File: config.mk
export PLATFORM = ihp-sg13g2
export DESIGN_NAME = sdc_alu_pipe
export DESIGN_NICKNAME = d
export VERILOG_FILES = /design/src/rtl/sdc_alu_pkg.sv /design/src/rtl/sdc_alu_mac.sv /design/src/rtl/sdc_alu_pipe.sv
export SDC_FILE = /design/constraint.sdc
export NUM_CORES = 2
export LEC_CHECK = 0
export BUFFER_PORTS_ARGS = -buffer_cell sg13g2_buf_4
export CAP_MARGIN = 15
export CORE_MARGIN = 20
export CORE_UTILIZATION = 40
export DETAILED_ROUTE_END_ITERATION = 7
export GPL_ROUTABILITY_DRIVEN = 0
export MAX_ROUTING_LAYER = Metal4
export PLACE_DENSITY = 0.57
export SLEW_MARGIN = 10
export SYNTH_ARGS = -nofsm -noshare
export SYNTH_HDL_FRONTEND = slang
export SYNTH_SLANG_ARGS = --single-unit
File: constraint.sdc
create_clock -name clk -period 10.2 [get_ports clk]
set_input_delay 1.02 -clock clk [delete_from_list [all_inputs] [get_ports clk]]
set_output_delay 1.02 -clock clk [all_outputs]
set_load 0.005 [all_outputs]
File: src/rtl/sdc_alu_pkg.sv
// Shared opcode encoding and helpers for the SDC pipelined ALU.
// Latency: n/a (package only).
// Backpressure: n/a (package only).
package sdc_alu_pkg;

    localparam int ALU_FCN_W = 5;
    // Widest datapath the saturation helper can build a pattern for.
    localparam int SAT_MAX_W = 256;

    typedef enum logic [ALU_FCN_W-1:0] {
        FCN_NOT    = 5'b00000,
        FCN_OR     = 5'b00001,
        FCN_AND    = 5'b00010,
        FCN_XOR    = 5'b00011,
        FCN_ADD    = 5'b00100,
        FCN_SUB    = 5'b00101,
        FCN_ADC    = 5'b00110,
        FCN_SBC    = 5'b00111,
        FCN_SHL    = 5'b01000,
        FCN_SHR    = 5'b01001,
        FCN_SAR    = 5'b01010,
        FCN_MUL    = 5'b01011,
        FCN_MAC    = 5'b01100,
        FCN_ACCCLR = 5'b01101,
        FCN_ACCRD  = 5'b01110
    } alu_fcn_e;

    // Signed clamp value for a 'width'-bit result: 0x80..0 when the true
    // value is negative, 0x7F..F otherwise. Callers cast to their width.
    function automatic logic [SAT_MAX_W-1:0] sat_signed(input logic neg, input int unsigned width);
        logic [SAT_MAX_W-1:0] msb;
        msb = SAT_MAX_W'(1) << (width - 1);
        return neg ? msb : (msb - SAT_MAX_W'(1));
    endfunction

    function automatic logic is_legal_fcn(input logic [ALU_FCN_W-1:0] fcn);
        return fcn <= FCN_ACCRD;
    endfunction

endpackage

File: src/rtl/sdc_alu_mac.sv
// Signed multiplier plus wide accumulator (clear / accumulate / read with optional saturation).
// Latency: results combinational from operands and current accumulator; accumulator updates on clk.
// Backpressure: none internally; the caller gates i_mac_en/i_clr_en with its pipeline advance.
// Ports: i_a/i_b operands, i_sat saturate read, o_mul_dat low product, o_mac_* accumulate result,
//        o_rd_* accumulator read.
module sdc_alu_mac
    import sdc_alu_pkg::*;
#(
    parameter int BIT_WIDTH = 32,
    parameter int ACC_GUARD = 8
) (
    input  logic                 clk,
    input  logic                 rst,
    input  logic                 i_mac_en,
    input  logic                 i_clr_en,
    input  logic                 i_sat,
    input  logic [BIT_WIDTH-1:0] i_a,
    input  logic [BIT_WIDTH-1:0] i_b,
    output logic [BIT_WIDTH-1:0] o_mul_dat,
    output logic [BIT_WIDTH-1:0] o_mac_dat,
    output logic                 o_mac_ovf,
    output logic [BIT_WIDTH-1:0] o_rd_dat,
    output logic                 o_rd_ovf
);

    localparam int ACC_WIDTH = 2 * BIT_WIDTH + ACC_GUARD;
    localparam int PROD_W    = 2 * BIT_WIDTH;

    logic signed [PROD_W-1:0] w_prod;
    logic [ACC_WIDTH-1:0]     w_acc_sum;
    logic [ACC_WIDTH-1:0]     r_acc;

    // A wide value fits the signed result range when every bit from the
    // result MSB upward is a copy of the sign.
    function automatic logic fits_w(input logic [ACC_WIDTH-BIT_WIDTH:0] hi);
        return (&hi) | ~(|hi);
    endfunction

    assign w_prod    = $signed(i_a) * $signed(i_b);
    assign w_acc_sum = r_acc + {{ACC_GUARD{w_prod[PROD_W-1]}}, w_prod};

    assign o_mul_dat = w_prod[BIT_WIDTH-1:0];
    assign o_mac_dat = w_acc_sum[BIT_WIDTH-1:0];
    assign o_mac_ovf = ~fits_w(w_acc_sum[ACC_WIDTH-1:BIT_WIDTH-1]);
    assign o_rd_ovf  = ~fits_w(r_acc[ACC_WIDTH-1:BIT_WIDTH-1]);
    assign o_rd_dat  = (i_sat && o_rd_ovf) ? BIT_WIDTH'(sat_signed(r_acc[ACC_WIDTH-1], BIT_WIDTH))
                                           : r_acc[BIT_WIDTH-1:0];

    always_ff @(posedge clk) begin
        if (rst) begin
            r_acc <= '0;
        end else if (i_clr_en) begin
            r_acc <= '0;
        end else if (i_mac_en) begin
            r_acc <= w_acc_sum;
        end
    end

endmodule

File: src/rtl/sdc_alu_pipe.sv
// Two-stage pipelined DSP ALU: logic, carry-chained add/sub, shifts, saturation, signed MAC.
// Latency: 2 cycles accept -> alu_out_valid; 1 op/cycle throughput.
// Backpressure: alu_out_valid & !alu_out_ready freezes both stages and drops alu_in_ready combinationally.
// Ports: alu_in_* request side (valid/ready, operands, opcode, sat), alu_out_* result side with flags
//        alu_cr/zero/neg/ovf/err held in the output stage.
module sdc_alu_pipe
    import sdc_alu_pkg::*;
#(
    parameter int BIT_WIDTH = 32,
    parameter int ACC_GUARD = 8
) (
    input  logic                 clk,
    input  logic                 rst,
    input  logic                 alu_in_valid,
    output logic                 alu_in_ready,
    input  logic [BIT_WIDTH-1:0] alu_in1,
    input  logic [BIT_WIDTH-1:0] alu_in2,
    input  logic [ALU_FCN_W-1:0] alu_fcn,
    input  logic                 alu_sat,
    output logic                 alu_out_valid,
    input  logic                 alu_out_ready,
    output logic [BIT_WIDTH-1:0] alu_out,
    output logic                 alu_cr,
    output logic                 alu_zero,
    output logic                 alu_neg,
    output logic                 alu_ovf,
    output logic                 alu_err
);

    localparam int W = BIT_WIDTH;
    localparam logic [W-1:0] SH_LIM = W'(W);

    // Stage 1: registered request
    logic                 r_s1_vld;
    logic [W-1:0]         r_s1_a;
    logic [W-1:0]         r_s1_b;
    logic [ALU_FCN_W-1:0] r_s1_fcn;
    logic                 r_s1_sat;

    // Stage 2: result and flags, driving the outputs directly
    logic         r_s2_vld;
    logic [W-1:0] r_out;
    logic         r_cr, r_zero, r_neg, r_ovf, r_err;

    logic         w_adv, w_s2_load;
    logic         w_cin, w_sh_big;
    logic [W+1:0] w_s_sum, w_s_diff;
    logic [W-1:0] w_res, w_mul_dat, w_mac_dat, w_rd_dat;
    logic         w_mac_ovf, w_rd_ovf;
    logic         w_cr, w_zero, w_neg, w_ovf, w_err;

    function automatic logic fits_w(input logic [2:0] top3);
        return (&top3) | ~(|top3);
    endfunction

    assign w_adv        = ~(r_s2_vld & ~alu_out_ready);
    assign w_s2_load    = w_adv & r_s1_vld;
    assign alu_in_ready = w_adv;

    assign alu_out_valid = r_s2_vld;
    assign alu_out       = r_out;
    assign alu_cr        = r_cr;
    assign alu_zero      = r_zero;
    assign alu_neg       = r_neg;
    assign alu_ovf       = r_ovf;
    assign alu_err       = r_err;

    // r_cr is the carry of the op now in S2, i.e. the op just ahead of the
    // one in S1, so ADC/SBC chain without any forwarding.
    assign w_cin = ((r_s1_fcn == FCN_ADC) || (r_s1_fcn == FCN_SBC)) ? r_cr : 1'b0;

    // Two guard bits: the sum/difference plus carry-in cannot overflow W+2 bits.
    assign w_s_sum  = {{2{r_s1_a[W-1]}}, r_s1_a} + {{2{r_s1_b[W-1]}}, r_s1_b} + {{(W+1){1'b0}}, w_cin};
    assign w_s_diff = {{2{r_s1_a[W-1]}}, r_s1_a} - {{2{r_s1_b[W-1]}}, r_s1_b} - {{(W+1){1'b0}}, w_cin};
    assign w_sh_big = (r_s1_b >= SH_LIM);

    sdc_alu_mac #(
        .BIT_WIDTH (BIT_WIDTH),
        .ACC_GUARD (ACC_GUARD)
    ) u_mac (
        .clk       (clk),
        .rst       (rst),
        .i_mac_en  (w_s2_load && (r_s1_fcn == FCN_MAC)),
        .i_clr_en  (w_s2_load && (r_s1_fcn == FCN_ACCCLR)),
        .i_sat     (r_s1_sat),
        .i_a       (r_s1_a),
        .i_b       (r_s1_b),
        .o_mul_dat (w_mul_dat),
        .o_mac_dat (w_mac_dat),
        .o_mac_ovf (w_mac_ovf),
        .o_rd_dat  (w_rd_dat),
        .o_rd_ovf  (w_rd_ovf)
    );

    always_comb begin
        w_res = '0;
        w_cr  = 1'b0;
        w_ovf = 1'b0;
        w_err = ~is_legal_fcn(r_s1_fcn);
        case (r_s1_fcn)
            FCN_NOT: w_res = ~r_s1_a;
            FCN_OR:  w_res = r_s1_a | r_s1_b;
            FCN_AND: w_res = r_s1_a & r_s1_b;
            FCN_XOR: w_res = r_s1_a ^ r_s1_b;
            FCN_ADD, FCN_ADC: begin
                w_res = w_s_sum[W-1:0];
                // Unsigned carry-out recovered from the sign-extended sum bit W.
                w_cr  = w_s_sum[W] ^ r_s1_a[W-1] ^ r_s1_b[W-1];
                w_ovf = ~fits_w(w_s_sum[W+1:W-1]);
                if (r_s1_sat && w_ovf) w_res = W'(sat_signed(w_s_sum[W+1], W));
            end
            FCN_SUB, FCN_SBC: begin
                w_res = w_s_diff[W-1:0];
                // Same trick yields the unsigned borrow.
                w_cr  = w_s_diff[W] ^ r_s1_a[W-1] ^ r_s1_b[W-1];
                w_ovf = ~fits_w(w_s_diff[W+1:W-1]);
                if (r_s1_sat && w_ovf) w_res = W'(sat_signed(w_s_diff[W+1], W));
            end
            FCN_SHL: w_res = w_sh_big ? '0 : (r_s1_a << r_s1_b);
            FCN_SHR: w_res = w_sh_big ? '0 : (r_s1_a >> r_s1_b);
            FCN_SAR: w_res = w_sh_big ? {W{r_s1_a[W-1]}} : W'($signed(r_s1_a) >>> r_s1_b);
            FCN_MUL: w_res = w_mul_dat;
            FCN_MAC: begin
                w_res = w_mac_dat;
                w_ovf = w_mac_ovf;
            end
            FCN_ACCCLR: w_res = '0;
            FCN_ACCRD: begin
                w_res = w_rd_dat;
                w_ovf = w_rd_ovf;
            end
            default: ;
        endcase
        // Illegal ops report only err; zero is suppressed even though out is 0.
        w_zero = ~w_err & (w_res == '0);
        w_neg  = w_res[W-1];
    end

    always_ff @(posedge clk) begin
        if (rst) begin
            r_s1_vld <= 1'b0;
            r_s1_a   <= '0;
            r_s1_b   <= '0;
            r_s1_fcn <= '0;
            r_s1_sat <= 1'b0;
        end else if (w_adv) begin
            r_s1_vld <= alu_in_valid;
            r_s1_a   <= alu_in1;
            r_s1_b   <= alu_in2;
            r_s1_fcn <= alu_fcn;
            r_s1_sat <= alu_sat;
        end
    end

    // Flags only change when a real op enters S2; bubbles keep the old carry.
    always_ff @(posedge clk) begin
        if (rst) begin
            r_s2_vld <= 1'b0;
            r_out    <= '0;
            r_cr     <= 1'b0;
            r_zero   <= 1'b0;
            r_neg    <= 1'b0;
            r_ovf    <= 1'b0;
            r_err    <= 1'b0;
        end else if (w_adv) begin
            r_s2_vld <= r_s1_vld;
            if (r_s1_vld) begin
                r_out  <= w_res;
                r_cr   <= w_cr;
                r_zero <= w_zero;
                r_neg  <= w_neg;
                r_ovf  <= w_ovf;
                r_err  <= w_err;
            end
        end
    end

endmodule

# Word level (Yosys, flattened, before mapping)
# Cells that the tools add are included.
# W data, S select, Z words.
# totals
register_bits	181
latch_bits	0
mem_bits_rw	0
rom_bits	0
inputBits	74
wordCells	97
mem_count	0
# op_classes
add_sub_neg	5
mul	1
div_mod_pow	0
order_cmp	2
n_eq_ne	14
n_shift	3
mux	13
bitwise_logic	26
n_reduce_logical	20
# op_table
operator	count
$pmux W32 S12	1
$mux W32	9
$reduce_and A41 Y1	2
$reduce_or A41 Y1	2
$add A72 B72 Y72	1
$mul A32 B32 Y64	1
$eq A5 B4 Y1 const B	7
$add A33 B2 Y34	1
$sub A33 B2 Y34	1
$add A32 B32 Y33	1
$sub A32 B32 Y33	1
$and A32 B32 Y32	1
$ge A32 B6 Y1 const B	1
$logic_not A32 Y1	1
$not A32 Y32	1
$or A32 B32 Y32	1
$shl A32 B32 Y32	1
$shr A32 B32 Y32	1
$sshr A32 B32 Y32	1
$xor A32 B32 Y32	1
$eq A5 B3 Y1 const B	4
$not A1 Y1	11
$eq A5 B2 Y1 const B	2
$reduce_and A3 Y1	2
14 further kinds	29

# Depth between registers and ports, before layout
# logic_depth
word_depth	13
ltp_mapped	69
depth_no_buf	48

# Hierarchy
# A second synthesis with hierarchy kept.
# hier_totals
cells_unflattened	14120
hier_area_um2	151504.9
# by_module_without_submodules
module	n_inst	cells_per_inst	area_each_um2
sdc_alu_mac	1	11591	122047.3
sdc_alu_pipe	1	2529	29457.6

# Least setup slack after synthesis
# OpenSTA, ideal clock, no wires.
# synth_timing
kind	register to register
from	reg r_s1_a[6]
to	reg r_ovf, in the netlist alu_ovf
setup_ns	0.135
arrival_time_ns	6.975
required_time_ns	10.065
slack_ns	3.089
path_stages_with_launch	63
path_buffers	14
synth_period_minus_slack_ns	7.111
cell_sequence	dfrbpq_1 -> buf_16 -> buf_8 -> nand2_1 -> xnor2_1 -> xnor2_1 -> xnor2_1 -> mux2_1 -> or4_1 -> buf_2 -> nor4_1 -> or4_1 -> buf_1 -> nor3_2 -> o21ai_1 -> and2_1 -> buf_4 -> mux2_1 -> [27 not listed] -> a22oi_1 -> o21ai_1 -> a21o_1 -> a21o_1 -> buf_2 -> nand2_1 -> xnor2_1 -> buf_16 -> o21ai_1 -> a21oi_2 -> nor3_1 -> o21ai_1 -> buf_2 -> mux2_2 -> xor2_1 -> nand4_1 -> nor4_2 -> a221oi_1
# synth_via
elab_chain_cells	7
# synth_lines
item	line_no	source
from (decl)	sdc_alu_pipe.sv:35	logic [W-1:0] r_s1_a;
from (signal assigned)	sdc_alu_pipe.sv:148	r_s1_a <= alu_in1;
$mul A32 B32 Y64 (tied with other cells)	sdc_alu_mac.sv:39	assign w_prod = $signed(i_a) * $signed(i_b);
$add A72 B72 Y72 (tied with other cells)	sdc_alu_mac.sv:40	assign w_acc_sum = r_acc + {{ACC_GUARD{w_prod[PROD_W-1]}}, w_prod};
$reduce_or A41 Y1 / $reduce_or A3 Y1 (equally long branches)	sdc_alu_mac.sv:36, sdc_alu_pipe.sv:53	
$not A1 Y1 (on tied branches)	sdc_alu_mac.sv:36, sdc_alu_pipe.sv:53	
$or A1 B1 Y1 (on tied branches)	sdc_alu_mac.sv:36, sdc_alu_pipe.sv:53	
$not A1 Y1 (on tied branches)	sdc_alu_mac.sv:44, sdc_alu_pipe.sv:109, sdc_alu_pipe.sv:116	
$pmux W1 S4 (*)	sdc_alu_pipe.sv:100	case (r_s1_fcn)
to (signal assigned)	sdc_alu_pipe.sv:172	r_ovf <= w_ovf;
to (decl)	sdc_alu_pipe.sv:43	logic r_cr, r_zero, r_neg, r_ovf, r_err;
# Every way passes the cells marked *; elsewhere a longest branch is shown, timed or not.
# A chain may end at the register's enable or synchronous reset.

# Worst setup path after layout
# layout_timing
from	reg r_s1_a[5]
to	reg r_ovf, in the netlist alu_ovf
# The elaborated chain is that of the path after synthesis.

==> flow_metrics.py <==
metrics = {
    "synth": {
        "synth.area.top_cells": "xnor2_1 18%, nand2_1 11%, o21ai_1 8.2%, dfrbpq_1 6.2%, xor2_1 6.0%",
        "ys_warn_count": 1,
        "synthesis.instances": 13360,
        "synth.distinct_cells": 46,
        "yosysTopAreaCellShare_pct": 17.92,
        "synth_area_mm2": 0.1431,
        "synth_top_area_cell": "xnor2_1",
        "ys_seq_elements": 180,
        "avgSynthCellArea_um2": 10.71,
        "yosysSeqAreaShare_pct": 6.162,
    },
    "critical_path": {
        "cp.arrival_ns": 9.58,
        "critPathBufInv": 4,
        "crit_slowest_cell": "dfrbpq_1",
        "cp_max_fo": 8,
        "cp_top_family": "simple AND/OR/NAND/NOR gates",
        "cp.required_ns": 10.40,
        "rrSetupSlack_ns": 0.82,
        "endpoint_kind": "flop",
        "max_stage_delay_ns": 0.29,
        "path_common_cell": "o21ai_1",
        "critPathKind": "flop to flop",
        "startpoint_type": "flop",
    },
    "clock_network": {
        "cts_root_buffer": "buf_16",
        "tritoncts": "done",
        "cts_buffers": 49,
        "htreeDepth": 5,
        "clk_latency_ns": 0.35,
        "ctsResizeCount": 0,
        "numClockSinks": 180,
        "clk_pin_slew_ns": 0.03,
        "cts.path.max_buffers": 3,
    },
    "min_path": {
        "hp-class": "flop to flop",
    },
    "detailed_routing": {
        "drtPass1Iterations": 5,
        "vias": 86200,
        "routed_wl_mm": 385.9,
        "drt-vias-per-instance": 6.658,
        "antenna_left": 0,
        "wl_per_cell_um": 29.81,
        "drt-initial-drc-count": 5881,
        "drc": 0,
    },
    "layout": {
        "register_area_mm2": 0.008818,
        "drive_gt1_share_pct": 2.402,
        "diodes": 0,
        "synthToLayoutAreaGrowth_pct": -3.825,
        "fin_nets": 13010,
        "fillCellCount": 24180,
        "multi_input_area_mm2": 0.1142,
    },
    "global_routing": {
        "grt_max_degree": 17,
        "antenna_found_initial": 5,
        "grt_pass1_vias": 80850,
        "grt_pass1_wl_mm": 570.9,
        "grt_overflow": 0,
        "globalRouteTotalUtil_pct": 16.25,
    },
    "timing": {
        "worst_pin_slew_ns": 0.9226,
        "period_share_pct": 91.99,
        "drv_fanout": 1,
        "setup_violations": 0,
        "final_hold_viol_count": 0,
        "fin_ws_ns": 0.8166,
        "fin_tns_setup_ns": 0,
        "slew_headroom_pct": 63.21,
        "fmax_ghz": 0.1066,
        "slew_violations": 0,
        "skew_ns": 0.02457,
        "post-route-min-period_ns": 9.383,
        "rsz0062_at_grt": "false",
    },
    "place": {
        "port_buffers": 112,
        "place_ws_ns": 0.7861,
        "dp_hpwl_mm": 332.1,
    },
    "floorplan": {
        "die_area_mm2": 0.4072,
        "rows": 157,
        "die_h_um": 638.1,
        "fp.dieW_um": 638.1,
        "initial_core_util_pct": 40.35,
        "core_area_mm2": 0.3547,
        "nWellTaps": 0,
        "ios": 113,
    },
    "status": {
        "outcome": "complete, but fails checks",
        "violations": "fanout limit",
    },
    "pwr": {
        "p_leak_nw": 13890,
        "irDropWorstVdd_uv": 10580,
        "p_per_area_mw_per_mm2": 93.06,
    },
    "flow_run": {
        "maxCapViolCount": 0,
    },
}
[routing by layer]
metal / track usage (%) / routed length [µm] / share of wire (%)
Metal5: - / 0 / 0
Metal2: 27.81 / 183000 / 47
Metal3: 19.40 / 174100 / 45
Metal4: 0.7833 / 28830 / 7.5
[flip-flops by register name, indices dropped and copies added (netlist names)]
signal,flops
r_s1_b,32
r_s1_fcn,5
alu_out_valid,1
alu_zero,1
u_mac.r_acc,72
alu_out,32
r_s1_vld,1
r_s1_sat,1
alu_cr,1
r_s1_a,32
alu_ovf,1
alu_err,1
[repair_timing]
action | CTS | global route
setup buffers | 0 | 30
hold buffers | 0 | 0
endpoints found under the setup margin | 0 | 6
[logic make-up after synthesis]
logic type	share of synthesized area [%]
other	0.005072
DFF	6.162
xor gates and xnor gates	23.91
buffers and inverters	14.05
and+or+nand+nor	31.87
muxes	2.318
AOI/OAI and AO/OA	21.69
[cell type report]
cell class | count | share of cell area (%)
clock buffer | 49 | 1.615
tie | 180 | 0.9492
sequential | 180 | 6.407
multi-input combinational | 11070 | 82.96
clock inverter | 12 | 0.04746
timing repair buffer | 1115 | 6.643
inverter | 346 | 1.383
[cell usage in the layout (no fill, tap or decap), drive strengths merged, types with 124 or more instances in the layout]
| cell type | instances |
|---|---|
| a21o | 343 |
| a21oi | 966 |
| a221oi | 181 |
| a22oi | 314 |
| and2 | 310 |
| buf | 1164 |
| dfrbpq | 180 |
| inv | 358 |
| mux2 | 153 |
| nand2 | 2146 |
| nand2b | 251 |
| nand3 | 274 |
| nand4 | 273 |
| nor2 | 1153 |
| nor2b | 157 |
| nor3 | 215 |
| nor4 | 124 |
| o21ai | 1294 |
| or2 | 268 |
| tiehi | 180 |
| xnor2 | 1767 |
| xor2 | 590 |
[power by group]
| group | internal, W | switching [W] |
|---|---|---|
| combinational | 0.00382 | 0.00690 |
| clock | 0.000701 | 0.000339 |
| sequential | 0.000992 | 0.0000370 |
| total | 0.00551 | 0.00728 |
[worst register-to-register path, delay by kind of cell, from the launching register on]
family / cells / stage delay [ns]
AND/OR/NAND/NOR: 19 / 2.97
AO/OA/AOI/OAI: 16 / 2.63
XOR/XNOR: 10 / 2.10
buffers and inverters: 4 / 0.88
multiplexers: 2 / 0.37
flip-flops: 1 / 0.29
[cell usage after synthesis, drive strengths merged]
cell type	instances
a21o	343
a21oi	966
a221oi	181
a22oi	314
and2	310
and3	72
and4	56
buf	1772
dfrbpq	180
inv	346
mux2	153
mux4	14
nand2	2146
nand2b	251
nand3	274
nand3b	41
nand4	273
nor2	1153
nor2b	157
nor3	215
nor4	124
o21ai	1294
or2	268
or3	75
or4	28
tiehi	1
xnor2	1767
xor2	590
[worst paths after layout]
| path | depth (start not counted) | end | start |
|---|---|---|---|
| hold / removal | 2 | alu_out[0] | alu_out[0] |
| setup / recovery | 51 | alu_ovf | r_s1_a[5] |
| setup reg to reg | 51 | alu_ovf | r_s1_a[5] |
| hold reg to reg | 2 | alu_out[0] | alu_out[0] |
[per-stage QoR]
| step | util (%) | total power [W] | std cells | hold WS [ns] | area (µm²) |
|---|---|---|---|---|---|
| after global routing | 38.81 | 0.01400 | 12950 | 0.3309 | 137600 |
| after global placement | 38.05 | 0.01146 | 12860 | 0.3013 | 134900 |
| after floorplan | - | 0.009508 | 13540 | 0.2829 | 144400 |
| after CTS | 38.70 | 0.01257 | 12920 | 0.3075 | 137200 |
| final | 38.81 | 0.01281 | 12950 | 0.3054 | 137600 |
| after detailed placement | 38.05 | 0.01143 | 12860 | 0.3027 | 134900 |
(Power assumes the default switching activity.)
